File: config.mk
export PLATFORM = asap7
export DESIGN_NAME = alarm_controller_flat
export DESIGN_NICKNAME = d
export VERILOG_FILES = /design/src/rtl/alarm_pkg.sv /design/src/rtl/alarm_controller_if.sv /design/src/rtl/alarm_field_select.sv /design/src/rtl/alarm_controller.sv /design/src/flat_wrapper.sv
export SDC_FILE = /design/constraint.sdc
export NUM_CORES = 1
export LEC_CHECK = 0
export ABC_AREA = 0
export BUFFER_PORTS_ARGS = -buffer_cell BUFx3_ASAP7_75t_R
export CAP_MARGIN = 30
export CORE_AREA = 1 1 10.4 9.6
export CORNER = TC
export CTS_CLUSTER_DIAMETER = 50
export DETAILED_ROUTE_END_ITERATION = 8
export DIE_AREA = 0 0 11.4 10.6
export PLACE_DENSITY = 0.74
export SLEW_MARGIN = 5
export SYNTH_ARGS = -nofsm -noshare
export SYNTH_HDL_FRONTEND = slang
export SYNTH_SLANG_ARGS = --single-unit
export TNS_END_PERCENT = 50
File: constraint.sdc
# times in ps, capacitances in fF
create_clock -name clk -period 336 [get_ports clk]
set_input_delay 67.2 -clock clk [delete_from_list [all_inputs] [get_ports clk]]
set_output_delay 67.2 -clock clk [all_outputs]
set_load 5 [all_outputs]
File: src/rtl/alarm_pkg.sv
// Shared types and limits for the alarm controller: ring FSM states,
// field-select codes and the time-field wrap limits.
package alarm_pkg;

    typedef enum logic [1:0] {
        ST_IDLE   = 2'b00,
        ST_ARMED  = 2'b01,
        ST_RING   = 2'b10,
        ST_SNOOZE = 2'b11
    } ring_state_e;

    typedef enum logic [1:0] {
        FIELD_NONE = 2'b00,
        FIELD_SEC  = 2'b01,
        FIELD_MIN  = 2'b10,
        FIELD_HOUR = 2'b11
    } field_e;

    localparam int MAX_HOUR   = 23;
    localparam int MAX_MINSEC = 59;

    // Wrapping increment; the >= also recovers from any out-of-range value.
    function automatic logic [5:0] wrap_inc(input logic [5:0] val, input logic [5:0] max_val);
        return (val >= max_val) ? 6'd0 : val + 6'd1;
    endfunction

endpackage

File: src/rtl/alarm_controller_if.sv
// User-facing signal bundle of the alarm controller: keys, tick, current
// time in, stored alarm time and status out.
interface alarm_controller_if;
    import alarm_pkg::*;

    logic       tick_1hz;
    logic       edit_en;
    logic       left_key;
    logic       right_key;
    logic       up_key;
    logic       snooze_key;
    logic       stop_key;
    logic       alarm_en;
    logic [4:0] cur_hour;
    logic [5:0] cur_min;
    logic [5:0] cur_sec;
    logic [4:0] alarm_hour;
    logic [5:0] alarm_min;
    logic [5:0] alarm_sec;
    field_e     selection;
    logic       ringing;
    logic       snoozed;

    modport slave (
        input  tick_1hz, edit_en, left_key, right_key, up_key,
               snooze_key, stop_key, alarm_en, cur_hour, cur_min, cur_sec,
        output alarm_hour, alarm_min, alarm_sec, selection, ringing, snoozed
    );

    modport master (
        output tick_1hz, edit_en, left_key, right_key, up_key,
               snooze_key, stop_key, alarm_en, cur_hour, cur_min, cur_sec,
        input  alarm_hour, alarm_min, alarm_sec, selection, ringing, snoozed
    );

endinterface

File: src/rtl/alarm_field_select.sv
// Tracks which alarm field (sec/min/hour) is being edited; left moves toward
// hour, right toward sec, both saturate. The field is kept while not editing.
module alarm_field_select
    import alarm_pkg::*;
(
    input  logic   clk,
    input  logic   reset,
    input  logic   edit_en,
    input  logic   left_key,
    input  logic   right_key,
    output field_e selection
);

    field_e field_q;
    field_e field_d;

    // Simultaneous left and right cancel out.
    always_comb begin
        field_d = field_q;
        if (edit_en && (left_key ^ right_key)) begin
            if (left_key) begin
                case (field_q)
                    FIELD_SEC: field_d = FIELD_MIN;
                    default:   field_d = FIELD_HOUR;
                endcase
            end else begin
                case (field_q)
                    FIELD_HOUR: field_d = FIELD_MIN;
                    default:    field_d = FIELD_SEC;
                endcase
            end
        end
    end

    assign selection = edit_en ? field_q : FIELD_NONE;

    always_ff @(posedge clk or posedge reset) begin
        if (reset) begin
            field_q <= FIELD_SEC;
        end else begin
            field_q <= field_d;
        end
    end

endmodule

File: src/rtl/alarm_controller.sv
// Alarm clock controller: editable alarm time plus a ring/snooze FSM that
// fires on the rising edge of the current-time == alarm-time match.
module alarm_controller
    import alarm_pkg::*;
#(
    parameter int RING_SECS   = 60,
    parameter int SNOOZE_SECS = 300
) (
    input  logic               clk,
    input  logic               reset,
    alarm_controller_if.slave  bus
);

    localparam int CNT_MAX = (RING_SECS > SNOOZE_SECS) ? RING_SECS : SNOOZE_SECS;
    localparam int CNT_W   = $clog2(CNT_MAX + 1);
    localparam logic [CNT_W-1:0] RING_LOAD   = CNT_W'(RING_SECS);
    localparam logic [CNT_W-1:0] SNOOZE_LOAD = CNT_W'(SNOOZE_SECS);
    localparam logic [CNT_W-1:0] CNT_ONE     = CNT_W'(1);

    field_e selection;

    logic [4:0] hour_q, hour_d;
    logic [5:0] min_q, min_d;
    logic [5:0] sec_q, sec_d;

    ring_state_e      state_q, state_d;
    logic [CNT_W-1:0] ring_cnt_q, ring_cnt_d;
    logic [CNT_W-1:0] snz_cnt_q, snz_cnt_d;
    logic             match, match_q;
    logic             ringing_q, ringing_d;
    logic             snoozed_q, snoozed_d;

    alarm_field_select u_field_select (
        .clk       (clk),
        .reset     (reset),
        .edit_en   (bus.edit_en),
        .left_key  (bus.left_key),
        .right_key (bus.right_key),
        .selection (selection)
    );

    // selection still shows the pre-move field here, so up+left/right
    // increments the field that was selected before the move.
    always_comb begin
        hour_d = hour_q;
        min_d  = min_q;
        sec_d  = sec_q;
        if (bus.edit_en && bus.up_key) begin
            case (selection)
                FIELD_SEC:  sec_d  = wrap_inc(sec_q, 6'(MAX_MINSEC));
                FIELD_MIN:  min_d  = wrap_inc(min_q, 6'(MAX_MINSEC));
                FIELD_HOUR: hour_d = 5'(wrap_inc({1'b0, hour_q}, 6'(MAX_HOUR)));
                default:    ;
            endcase
        end
    end

    always_ff @(posedge clk or posedge reset) begin
        if (reset) begin
            hour_q <= '0;
            min_q  <= '0;
            sec_q  <= '0;
        end else begin
            hour_q <= hour_d;
            min_q  <= min_d;
            sec_q  <= sec_d;
        end
    end

    assign match = (bus.cur_hour == hour_q) && (bus.cur_min == min_q) && (bus.cur_sec == sec_q);

    // Editing or disarming overrides every other transition.
    always_comb begin
        state_d    = state_q;
        ring_cnt_d = ring_cnt_q;
        snz_cnt_d  = snz_cnt_q;
        if (bus.edit_en || !bus.alarm_en) begin
            state_d = ST_IDLE;
        end else begin
            case (state_q)
                ST_IDLE: state_d = ST_ARMED;
                ST_ARMED: begin
                    if (match && !match_q) begin
                        state_d    = ST_RING;
                        ring_cnt_d = RING_LOAD;
                    end
                end
                ST_RING: begin
                    if (bus.stop_key) begin
                        state_d = ST_ARMED;
                    end else if (bus.snooze_key) begin
                        state_d   = ST_SNOOZE;
                        snz_cnt_d = SNOOZE_LOAD;
                    end else if (ring_cnt_q == '0) begin
                        state_d = ST_ARMED;
                    end else if (bus.tick_1hz) begin
                        ring_cnt_d = ring_cnt_q - CNT_ONE;
                    end
                end
                ST_SNOOZE: begin
                    if (bus.stop_key) begin
                        state_d = ST_ARMED;
                    end else if (snz_cnt_q == '0) begin
                        state_d    = ST_RING;
                        ring_cnt_d = RING_LOAD;
                    end else if (bus.tick_1hz) begin
                        snz_cnt_d = snz_cnt_q - CNT_ONE;
                    end
                end
                default: state_d = ST_IDLE;
            endcase
        end
        ringing_d = (state_d == ST_RING);
        snoozed_d = (state_d == ST_SNOOZE);
    end

    // match_q resets high so an alarm of 00:00:00 cannot fire straight out of reset.
    always_ff @(posedge clk or posedge reset) begin
        if (reset) begin
            state_q    <= ST_IDLE;
            ring_cnt_q <= '0;
            snz_cnt_q  <= '0;
            match_q    <= 1'b1;
            ringing_q  <= 1'b0;
            snoozed_q  <= 1'b0;
        end else begin
            state_q    <= state_d;
            ring_cnt_q <= ring_cnt_d;
            snz_cnt_q  <= snz_cnt_d;
            match_q    <= match;
            ringing_q  <= ringing_d;
            snoozed_q  <= snoozed_d;
        end
    end

    assign bus.alarm_hour = hour_q;
    assign bus.alarm_min  = min_q;
    assign bus.alarm_sec  = sec_q;
    assign bus.selection  = selection;
    assign bus.ringing    = ringing_q;
    assign bus.snoozed    = snoozed_q;

endmodule

File: src/flat_wrapper.sv
// flat-port wrapper written by rule: the top's interface ports become plain ports
module alarm_controller_flat import alarm_pkg::*;
#(
    parameter int RING_SECS   = 60,
    parameter int SNOOZE_SECS = 300
)
  (clk, reset, bus_tick_1hz, bus_edit_en, bus_left_key, bus_right_key, bus_up_key, bus_snooze_key, bus_stop_key, bus_alarm_en, bus_cur_hour, bus_cur_min, bus_cur_sec, bus_alarm_hour, bus_alarm_min, bus_alarm_sec, bus_selection, bus_ringing, bus_snoozed);
  alarm_controller_if bus_i ();
  input  logic clk;
  input  logic reset;
  input wire logic [$bits(bus_i.tick_1hz)-1:0] bus_tick_1hz;
  input wire logic [$bits(bus_i.edit_en)-1:0] bus_edit_en;
  input wire logic [$bits(bus_i.left_key)-1:0] bus_left_key;
  input wire logic [$bits(bus_i.right_key)-1:0] bus_right_key;
  input wire logic [$bits(bus_i.up_key)-1:0] bus_up_key;
  input wire logic [$bits(bus_i.snooze_key)-1:0] bus_snooze_key;
  input wire logic [$bits(bus_i.stop_key)-1:0] bus_stop_key;
  input wire logic [$bits(bus_i.alarm_en)-1:0] bus_alarm_en;
  input wire logic [$bits(bus_i.cur_hour)-1:0] bus_cur_hour;
  input wire logic [$bits(bus_i.cur_min)-1:0] bus_cur_min;
  input wire logic [$bits(bus_i.cur_sec)-1:0] bus_cur_sec;
  output wire logic [$bits(bus_i.alarm_hour)-1:0] bus_alarm_hour;
  output wire logic [$bits(bus_i.alarm_min)-1:0] bus_alarm_min;
  output wire logic [$bits(bus_i.alarm_sec)-1:0] bus_alarm_sec;
  output wire logic [$bits(bus_i.selection)-1:0] bus_selection;
  output wire logic [$bits(bus_i.ringing)-1:0] bus_ringing;
  output wire logic [$bits(bus_i.snoozed)-1:0] bus_snoozed;
  assign bus_i.tick_1hz = bus_tick_1hz;
  assign bus_i.edit_en = bus_edit_en;
  assign bus_i.left_key = bus_left_key;
  assign bus_i.right_key = bus_right_key;
  assign bus_i.up_key = bus_up_key;
  assign bus_i.snooze_key = bus_snooze_key;
  assign bus_i.stop_key = bus_stop_key;
  assign bus_i.alarm_en = bus_alarm_en;
  assign bus_i.cur_hour = bus_cur_hour;
  assign bus_i.cur_min = bus_cur_min;
  assign bus_i.cur_sec = bus_cur_sec;
  assign bus_alarm_hour = bus_i.alarm_hour;
  assign bus_alarm_min = bus_i.alarm_min;
  assign bus_alarm_sec = bus_i.alarm_sec;
  assign bus_selection = bus_i.selection;
  assign bus_ringing = bus_i.ringing;
  assign bus_snoozed = bus_i.snoozed;
  alarm_controller #(.RING_SECS(RING_SECS), .SNOOZE_SECS(SNOOZE_SECS)) u_core (.clk(clk), .reset(reset), .bus(bus_i));
endmodule
==> results of run 1 <==
## cells in the final DEF (no fill, tap or decap), types with 7 or more instances in the layout
master,instances
AND3x1,19
XOR2x2,16
OR3x1,20
BUFx3,60
AND2x2,17
NOR2x1,13
OA21x2,7
DFFASRHQNx1,42
AND4x1,7
INVx1,45
OAI21x1,11
AOI21x1,9
TIEHIx1,42
OR4x1,7
NAND2x1,13
AO21x1,18
BUFx2,7
## per-layer routing
metal	GRT usage, %	part of all wire (%)	vias to the layer above
M4	3.34	10	22
M6	0	0	0
M1	-	-	1131
M2	16.9	39	1543
M5	1.64	2.4	0
M7	0	0	-
M3	14.9	49	144
## synth_stat cells
| master | count |
|---|---|
| AND3x2 | 1 |
| OAI22x1 | 3 |
| AO31x2 | 2 |
| OR4x2 | 1 |
| DFFASRHQNx1 | 42 |
| OR3x1 | 20 |
| AO22x1 | 1 |
| NAND3x1 | 1 |
| BUFx2 | 4 |
| AND4x1 | 7 |
| XOR2x2 | 16 |
| XNOR2x2 | 3 |
| AND3x1 | 19 |
| TIEHIx1 | 1 |
| OAI21x1 | 11 |
| XOR2x1 | 1 |
| INVx1 | 45 |
| AOI21x1 | 9 |
| AOI211x1 | 2 |
| OR2x2 | 5 |
| AND5x2 | 2 |
| AO21x1 | 18 |
| OR5x1 | 1 |
| AND5x1 | 1 |
| OA211x2 | 5 |
| BUFx3 | 2 |
| AND2x4 | 2 |
| AO21x2 | 1 |
| OA21x2 | 7 |
| NAND2x1 | 13 |
| AND2x2 | 17 |
| XNOR2x1 | 1 |
| NOR2x1 | 13 |
| AO32x1 | 1 |
| AO221x1 | 2 |
| BUFx6f | 2 |
| OR4x1 | 7 |
## area by class of cell
class / count / area (um^2) / share of cell area, %
tie cells: 42 / 1.84 / 3.80
clock inverters: 1 / 0.0729 / 0.151
clock buffers: 7 / 0.510 / 1.05
multi-input cells: 193 / 21.0 / 43.4
flip-flops and latches: 42 / 15.9 / 32.9
inverters: 45 / 1.97 / 4.07
well taps: 62 / 1.81 / 3.74
repair buffers: 60 / 5.25 / 10.8
## how the worst min path moves through the flow
| stage | endpoint | depth (start not counted) |
|---|---|---|
| after floorplan | u_core.ring_cnt_q[8]$_DFFE_PP0P_ | 1 |
| after global placement | u_core.ring_cnt_q[8]$_DFFE_PP0P_ | 1 |
| after detailed placement | u_core.ring_cnt_q[8]$_DFFE_PP0P_ | 1 |
| after CTS | u_core.bus.alarm_min[4]$_DFFE_PP0P_ | 2 |
| after global routing | u_core.bus.alarm_min[3]$_DFFE_PP0P_ | 2 |
| final | u_core.bus.alarm_min[2]$_DFFE_PP0P_ | 2 |
## logic make-up (layout without fill, tap and decap cells)
logic type / count (synthesis) / count (layout)
AND/OR/NAND/NOR: 110 / 110
AO/OA/AOI/OAI: 62 / 62
buffers and inverters: 53 / 113
flip-flops: 42 / 42
XOR/XNOR: 21 / 21
other: 1 / 42
## flip-flops by register name (all words and copies together) (netlist names), 2 cells and up
| signal | cells |
|---|---|
| u_core.state_q | 2 |
| u_core.bus.alarm_min | 6 |
| u_core.snz_cnt_q | 9 |
| u_core.bus.alarm_hour | 5 |
| u_core.bus.alarm_sec | 6 |
| u_core.ring_cnt_q | 9 |
| u_core.u_field_select.field_q | 2 |
## power groups by stage
| stage | Combinational (mW) | Clock, mW | Sequential [mW] |
|---|---|---|---|
| finish | 0.287 | 0.0695 | 0.211 |
| global route | 0.300 | 0.0742 | 0.215 |
| CTS | 0.289 | 0.0702 | 0.212 |
| detailed placement | 0.288 | 0 | 0.216 |
| global placement | 0.286 | 0 | 0.216 |
| floorplan | 0.213 | 0 | 0.212 |
## worst max-delay path: cells and delay by family, from the launching register on
kind,cells,cell delay [ps]
simple gates,4,144
compound gates,2,59
flops,1,81
==> reports/results.txt, run 1 <==
Nets = 416
core area = 78.2 um^2
max cap viols = 0
Compound-Gate Fraction of Synth Area = 17.9%
total negative slack = 0 ps
XOR/XNOR share of the synthesized area = 8.55%
Final GP Congestion = 0.523
f_max = 3330 MHz
Internal Power = 0.336 mW
CTS root buffer = BUFx2
Util after Layout = 61.9%
antenna-violating nets left = 0
P&R area growth vs syn = 21.8%
clock buffer depth = 2
actual slew at the worst max-slew pin = 91.7 ps
CP peak stage delay = 81 ps
largest vdd supply drop = 0.00252 V
n_diodes = 0
post-cts resize count = 0
total power = 0.568 mW
M2 WL = 272 um
register area share after synthesis = 40.1%
setup ws final = 36.1 ps
instance area at placement = 47.8 um^2
Fillers = 426
pre-CTS setup slack = 39.6 ps
R2R cell count = 6
fin cells = 452
Wirelength per Cell = 1.56 um
endpoints failing setup = 0
sw power = 0.231 mW
cts bufs inserted = 5
wire length on M3 = 344 um
synth top area cells = DFFASRHQNx1 40%, XOR2x2 6.5%, INVx1 5.0%
slowest CP cell = DFFASRHQNx1
GRT Residual Overflow = 0
Worst Skew = 5.16 ps
sw frac = 40.7%
CP endpoint = u_core.ring_cnt_q[5]$_DFFE_PP0P_
status = complete, no violations
first-pass GRT wire length = 1.22 mm
Clk pwr share = 12.2%
H-tree levels = 2
Worst R2R Start = u_core.snz_cnt_q[1]$_DFFE_PP0P_
P per Cell Area = 11700 mW/mm^2
worst-skew pair later-pin latency = 54 ps
Hold Crit Class = in -> async
Hold Fails Final Rpt = 0
CTS tree = built
Global Route Usage Sum = 7.53%
Fin Hold WS = 22.9 ps
Die Y = 10.6 um
combinational cell fraction of total power = 50.5%
Rows = 31
Yosys cell types = 37
RSZ-0062 raised after global routing = false
Simple-Gate Fraction of Synth Area = 26.5%
worst-path maximum fanout = 6
warning count from the yosys run = 1
crit path DAT = 339 ps
final wirelength = 706 um
Startpoint Class = register
register share of total power = 37.2%
CTS clock-pin slew for the worst setup and hold paths = 39 ps
Tmin final = 300 ps
combinational family with the most area after synthesis = simple AND/OR/NAND/NOR gates
CP Class = reg -> reg
post-synthesis register bit count = 42
post-synthesis cell area = 39.7 um^2
drt first pass iters = 4
WL M4 = 72 um
Post-Syn Instances = 289
DR iter-0 viols = 66
CP startpoint = u_core.snz_cnt_q[1]$_DFFE_PP0P_
number of vias per cell = 6.28
share of layout cells above drive strength 1 = 33.3%
IO Count = 48
Slew HR = 71.3%
Placed Cells = 444
RR Endpoint = u_core.ring_cnt_q[5]$_DFFE_PP0P_
crit-path cells = AND5x2 > AND3x1 > AOI211x1 > NOR2x1 > AND2x4 > OA211x2
number of global-route vias before repair = 2715
# clock sinks = 42
# DRC = 0
hold_buf cts = 0
Die Wd = 11.4 um
Slew Viols, Final = 0
via count = 2840
# Post-CTS Setup Buffers = 0
Yosys top cell area share = 40.1%
post-DP HPWL = 570 um
Avg Cell Area, Syn = 0.137 um^2
pin count of the biggest net entering global routing = 19
design area = 48.4 um^2
DIE AREA = 121 um^2
IO Port Bufs = 47
Final Cycle Share = 89.2%
synthesized-area fraction occupied by adder cells = 0%
Worst setup EP type = register
Synth area leader = DFFASRHQNx1
initial core utilization = 50.8%
Critical Path RT = 375 ps
leakage = 36.0 nW
Worst R2R Setup Slack = 36 ps
Power figures use the tool's default switching activity.
==> run 2, diff against run 1 <==
CORE_AREA = 1 1 11.7 10.8   (was 1 1 10.4 9.6)
DIE_AREA = 0 0 12.7 11.8   (was 0 0 11.4 10.6)
PLACE_DENSITY = 0.6   (was 0.74)
==> run 2 against run 1 <==
Final area increased by 1.3%. Highest routed layer unchanged. Cell count up 2.2%. Via count up 0.63%. Non-clock buffer count up 1. Critical path type unchanged. Worst setup slack got worse by 3.2 ps. Sequential share of layout area decreased by 0.41 points. Global-route usage decreased by 1.4 points.
==> reports/results.txt, run 2 (synthesized netlist as in run 1, its figures left out) <==
Internal Power = 0.354 mW (was 0.336 mW)
IO Port Bufs = 47 (unchanged)
Slew HR = 50.2% (was 71.3%)
Final GP Congestion = 0.512 (was 0.523)
actual slew at the worst max-slew pin = 159 ps (was 91.7 ps)
total negative slack = 0 ps (unchanged)
cts bufs inserted = 5 (unchanged)
Worst Skew = 4.70 ps (was 5.16 ps)
Die Wd = 12.7 um (was 11.4 um)
n_diodes = 0 (unchanged)
# clock sinks = 42 (unchanged)
# Post-CTS Setup Buffers = 0 (unchanged)
largest vdd supply drop = 0.00245 V (was 0.00252 V)
Startpoint Class = register (unchanged)
via count = 2858 (was 2840)
combinational cell fraction of total power = 49.3% (was 50.5%)
Hold Fails Final Rpt = 0 (unchanged)
initial core utilization = 38.4% (was 50.8%)
pin count of the biggest net entering global routing = 20 (was 19)
max cap viols = 0 (unchanged)
Rows = 36 (was 31)
hold_buf cts = 0 (unchanged)
antenna-violating nets left = 0 (unchanged)
number of global-route vias before repair = 2683 (was 2715)
number of vias per cell = 6.19 (was 6.28)
core area = 103 um^2 (was 78.2 um^2)
endpoints failing setup = 0 (unchanged)
RSZ-0062 raised after global routing = false (unchanged)
Final Cycle Share = 90.2% (was 89.2%)
worst-skew pair later-pin latency = 58 ps (was 54 ps)
clock buffer depth = 2 (unchanged)
Fillers = 582 (was 426)
register share of total power = 36.0% (was 37.2%)
post-cts resize count = 0 (unchanged)
CTS root buffer = BUFx4 (was BUFx2)
commonest non-fill, non-tap cell in the layout = BUFx3 (unchanged)
final wirelength = 734 um (was 706 um)
largest registers = u_core.ring_cnt_q x9, u_core.snz_cnt_q x9 (unchanged)
post-DP HPWL = 587 um (was 570 um)
sw frac = 39.6% (was 40.7%)
DR iter-0 viols = 82 (was 66)
multi-input logic area = 21.0 um^2 (unchanged)
leakage = 36.6 nW (was 36.0 nW)
drt first pass iters = 2 (was 4)
Die Y = 11.8 um (was 10.6 um)
share of layout cells above drive strength 1 = 33.3% (unchanged)
# DRC = 0 (unchanged)
Nets = 417 (was 416)
GRT Residual Overflow = 0 (unchanged)
status = complete, no violations (unchanged)
CTS tree = built (unchanged)
Hold Crit Class = in -> reg (was in -> async)
CP Class = reg -> reg (unchanged)
Reg area = 15.9 um^2 (unchanged)
Wirelength per Cell = 1.59 um (was 1.56 um)
sw power = 0.233 mW (was 0.231 mW)
Critical Path RT = 375 ps (about the same)
DIE AREA = 150 um^2 (was 121 um^2)
Global Route Usage Sum = 6.17% (was 7.53%)
Worst setup EP type = register (unchanged)
crit path DAT = 342 ps (was 339 ps)
f_max = 3300 MHz (was 3330 MHz)
CTS clock-pin slew for the worst setup and hold paths = 27 ps (was 39 ps)
worst-path maximum fanout = 6 (unchanged)
Clk pwr share = 14.6% (was 12.2%)
Util after Layout = 47.4% (was 61.9%)
P&R area growth vs syn = 23.4% (was 21.8%)
IO Count = 48 (unchanged)
H-tree levels = 2 (unchanged)
most frequent cells in the layout = 60 x BUFx3, 45 x INVx1, 42 x DFFASRHQNx1, 42 x TIEHIx1, 20 x OR3x1 (unchanged)
Slew Viols, Final = 0 (unchanged)
Tmin final = 303 ps (was 300 ps)
P per Cell Area = 12000 mW/mm^2 (was 11700 mW/mm^2)
first-pass GRT wire length = 1.22 mm (about the same)
-- run 2: cell types whose count changed in the layout (fill, tap and decap cells not counted) --
| cell | change |
|---|---|
| BUFx4 | +5 |
| BUFx2 | -7 |
| BUFx6f | +1 |
| BUFx8 | +1 |
-- run 2: final timing paths --
path                                                       from                                           end  slack, ps  cells past startpoint
setup / recovery           u_core.bus.alarm_hour[3]$_DFFE_PP0P_              u_core.ring_cnt_q[5]$_DFFE_PP0P_         33                      6
hold / removal                                     bus_left_key  u_core.u_field_select.field_q[1]$_DFFE_PP0P_         32                      2
setup reg to reg           u_core.bus.alarm_hour[3]$_DFFE_PP0P_              u_core.ring_cnt_q[5]$_DFFE_PP0P_         33                      6
hold reg to reg                u_core.ring_cnt_q[8]$_DFFE_PP0P_              u_core.ring_cnt_q[8]$_DFFE_PP0P_         58                      1
max in group asynchronous                                 reset              u_core.ring_cnt_q[2]$_DFFE_PP0P_        207                      3
min in group asynchronous                                 reset           u_core.bus.alarm_min[1]$_DFFE_PP0P_         43                      2
-- run 2: critical path: stages (launching register included) --
cell	delay, ps
DFFASRHQNx1	90
XOR2x1	34
AND4x1	33
AND3x1	36
AO31x2	34
AND2x4	27
OA211x2	27
-- run 2: stage by stage --
step                      hold slack (ps)  instance area [um^2]  worst slack, ps  cells  power (mW)
after CTS                            32.0                  49.0             34.8    462       0.591
after global routing                 29.9                  49.0             25.5    462       0.607
final                                31.6                  49.0             33.0    462       0.587
after global placement               59.3                  48.2             40.7    455       0.506
after detailed placement             58.6                  48.2             38.3    455       0.506
after floorplan                      55.4                  41.5             43.8    330       0.425
-- run 2: metal layers --
metal	GRT usage, %	wire, um
M5	1.84	25
M4	2.34	54
M3	11.5	343
M2	14.6	311
M6	0	0
M7	0	0
-- run 2: power groups by stage --
stage | Clock, mW | Sequential, mW | Combinational (mW)
finish | 0.0860 | 0.212 | 0.289
CTS | 0.0873 | 0.212 | 0.292
global placement | 0 | 0.216 | 0.290
global route | 0.0904 | 0.215 | 0.302
detailed placement | 0 | 0.215 | 0.291
floorplan | 0 | 0.212 | 0.213
-- run 2: final cells by class --
class                      instances  share of cell area (%)
multi-input combinational        193                    42.9
sequential                        42                    32.5
timing repair buffer              61                    11.0
tap                               72                    4.28
inverter                          45                    4.02
tie                               42                    3.75
clock buffer                       6                    1.40
clock inverter                     1                   0.149
==> run 3, diff against run 2 <==
CORE_AREA = 1 1 13.3 12.3   (was 1 1 11.7 10.8)
DIE_AREA = 0 0 14.3 13.3   (was 0 0 12.7 11.8)
PLACE_DENSITY = 0.49   (was 0.6)
==> run 3 against run 2 <==
Clock-buffer cell count increased by 1. Sequential cell count is the same. Wire length increased by 7.5%. Die area is 27% higher. Cell count rose by 2.6%. Critical path type unchanged. Worst setup slack improved by 1.7 ps.
==> reports/results.txt, run 3 (synthesized netlist as in run 1, its figures left out) <==
design area = 49.6 um^2 (was 49.0 um^2)
Die Wd = 14.3 um (was 12.7 um)
final wirelength = 789 um (was 734 um)
H-tree levels = 2 (unchanged)
slowest CP cell = DFFASRHQNx1 (unchanged)
Final GP Congestion = 0.529 (was 0.512)
# Post-CTS Setup Buffers = 0 (unchanged)
Reg area = 15.9 um^2 (unchanged)
Hold Fails Final Rpt = 0 (unchanged)
commonest non-fill, non-tap cell in the layout = BUFx3 (unchanged)
cts bufs inserted = 5 (unchanged)
hold_buf cts = 0 (unchanged)
IO Count = 48 (unchanged)
Final Cycle Share = 89.7% (was 90.2%)
Worst Skew = 3.39 ps (was 4.70 ps)
most frequent cells in the layout = 61 x BUFx3, 45 x INVx1, 42 x DFFASRHQNx1, 42 x TIEHIx1, 20 x OR3x1 (was 60 x BUFx3, 45 x INVx1, 42 x DFFASRHQNx1, 42 x TIEHIx1, 20 x OR3x1)
Worst setup EP type = register (unchanged)
P&R area growth vs syn = 24.9% (was 23.4%)
Hold Crit Class = in -> async (was in -> reg)
post-DP HPWL = 631 um (was 587 um)
RSZ-0062 raised after global routing = false (unchanged)
# DRC = 0 (unchanged)
Global Route Usage Sum = 5.24% (was 6.17%)
first-pass GRT wire length = 1.31 mm (was 1.22 mm)
CTS tree = built (unchanged)
Fillers = 681 (was 582)
GRT Residual Overflow = 0 (unchanged)
multi-input logic area = 21.0 um^2 (unchanged)
largest registers = u_core.ring_cnt_q x9, u_core.snz_cnt_q x9 (unchanged)
crit-path cells = AND3x2 > AND5x2 > AO221x1 > OR2x2 > OR4x1 > OA211x2 (was XOR2x1 > AND4x1 > AND3x1 > AO31x2 > AND2x4 > OA211x2)
total power = 0.609 mW (was 0.587 mW)
DR iter-0 viols = 54 (was 82)
actual slew at the worst max-slew pin = 74.1 ps (was 159 ps)
worst-path maximum fanout = 7 (was 6)
CP peak stage delay = 78 ps (was 90 ps)
drt first pass iters = 3 (was 2)
Die Y = 13.3 um (was 11.8 um)
Fin Hold WS = 31.1 ps (was 31.6 ps)
CTS root buffer = BUFx4 (unchanged)
IO Port Bufs = 47 (unchanged)
total negative slack = 0 ps (unchanged)
crit path DAT = 354 ps (was 342 ps)
Slew HR = 76.9% (was 50.2%)
P per Cell Area = 12300 mW/mm^2 (was 12000 mW/mm^2)
leakage = 37.2 nW (was 36.6 nW)
Critical Path RT = 388 ps (was 375 ps)
CP Class = reg -> reg (unchanged)
f_max = 3320 MHz (was 3300 MHz)
endpoints failing setup = 0 (unchanged)
instance area at placement = 48.6 um^2 (was 48.2 um^2)
antenna-violating nets left = 0 (unchanged)
post-cts resize count = 0 (unchanged)
Slew Viols, Final = 0 (unchanged)
share of layout cells above drive strength 1 = 33.7% (was 33.3%)
number of global-route vias before repair = 2752 (was 2683)
CTS clock-pin slew for the worst setup and hold paths = 26 ps (was 27 ps)
pin count of the biggest net entering global routing = 43 (was 20)
max cap viols = 0 (unchanged)
n_diodes = 0 (unchanged)
Top delay family on crit path = simple AND/OR/NAND/NOR gates (unchanged)
number of vias per cell = 6.07 (was 6.19)
Startpoint Class = register (unchanged)
largest vdd supply drop = 0.00243 V (was 0.00245 V)
via count = 2877 (was 2858)
clock buffer depth = 2 (unchanged)
Worst Path Buf+Inv = 0 (unchanged)
initial core utilization = 29.3% (was 38.4%)
status = complete, no violations (unchanged)
DIE AREA = 190 um^2 (was 150 um^2)
worst-skew pair later-pin latency = 58 ps (about the same)
# clock sinks = 42 (unchanged)
Tmin final = 301 ps (was 303 ps)
Wirelength per Cell = 1.66 um (was 1.59 um)
Rows = 41 (was 36)
Nets = 418 (was 417)
core area = 136 um^2 (was 103 um^2)
==> run 3: where the power goes <==
part           internal [mW]  switching (mW)
registers              0.169          0.0377
logic                  0.150           0.149
clock network         0.0531          0.0503
==> run 3: final timing paths <==
| check | start | slack [ps] | end | depth (start not counted) |
|---|---|---|---|---|
| max in group asynchronous | reset | 252 | u_core.u_field_select.field_q[0]$_DFFE_PP1P_ | 3 |
| min in group clk | bus_left_key | 34 | u_core.u_field_select.field_q[1]$_DFFE_PP0P_ | 2 |
| max | u_core.ring_cnt_q[1]$_DFFE_PP0P_ | 35 | u_core.ring_cnt_q[5]$_DFFE_PP0P_ | 6 |
| min reg2reg | u_core.ring_cnt_q[8]$_DFFE_PP0P_ | 57 | u_core.ring_cnt_q[8]$_DFFE_PP0P_ | 1 |
| max reg2reg | u_core.ring_cnt_q[1]$_DFFE_PP0P_ | 35 | u_core.ring_cnt_q[5]$_DFFE_PP0P_ | 6 |
| min | reset | 31 | u_core.bus.snoozed$_DFF_PP0_ | 3 |
==> run 3: cell type report <==
cell class,instances,area share (%)
Multi-Input combinational cell,193,42.4
Inverter,45,3.97
Sequential cell,42,32.1
Tap cell,82,4.82
Clock inverter,1,0.147
Timing Repair Buffer,62,11.0
Tie cell,42,3.70
Clock buffer,7,1.85
==> run 3: metrics by stage <==
step,worst slack (ps),util (%),instances
after floorplan,43.8,-,330
after global placement,40.3,35.8,466
after detailed placement,39.2,35.8,466
after CTS,35.2,36.6,474
after global routing,24.4,36.6,474
final,34.7,36.6,474
==> run 3: worst min-delay path, stage by stage <==
cell and delay [ps]:
BUFx3 14, INVx1 8, BUFx6f 34
==> run 3: metal layers <==
metal  track usage [%]  wire length [um]  vias up
M5                1.37                19        0
M3                9.81               361      106
M7                   0                 0        -
M2                12.5               348     1612
M6                   0                 0        0
M1                   -                 -     1135
M4                2.13                60       24
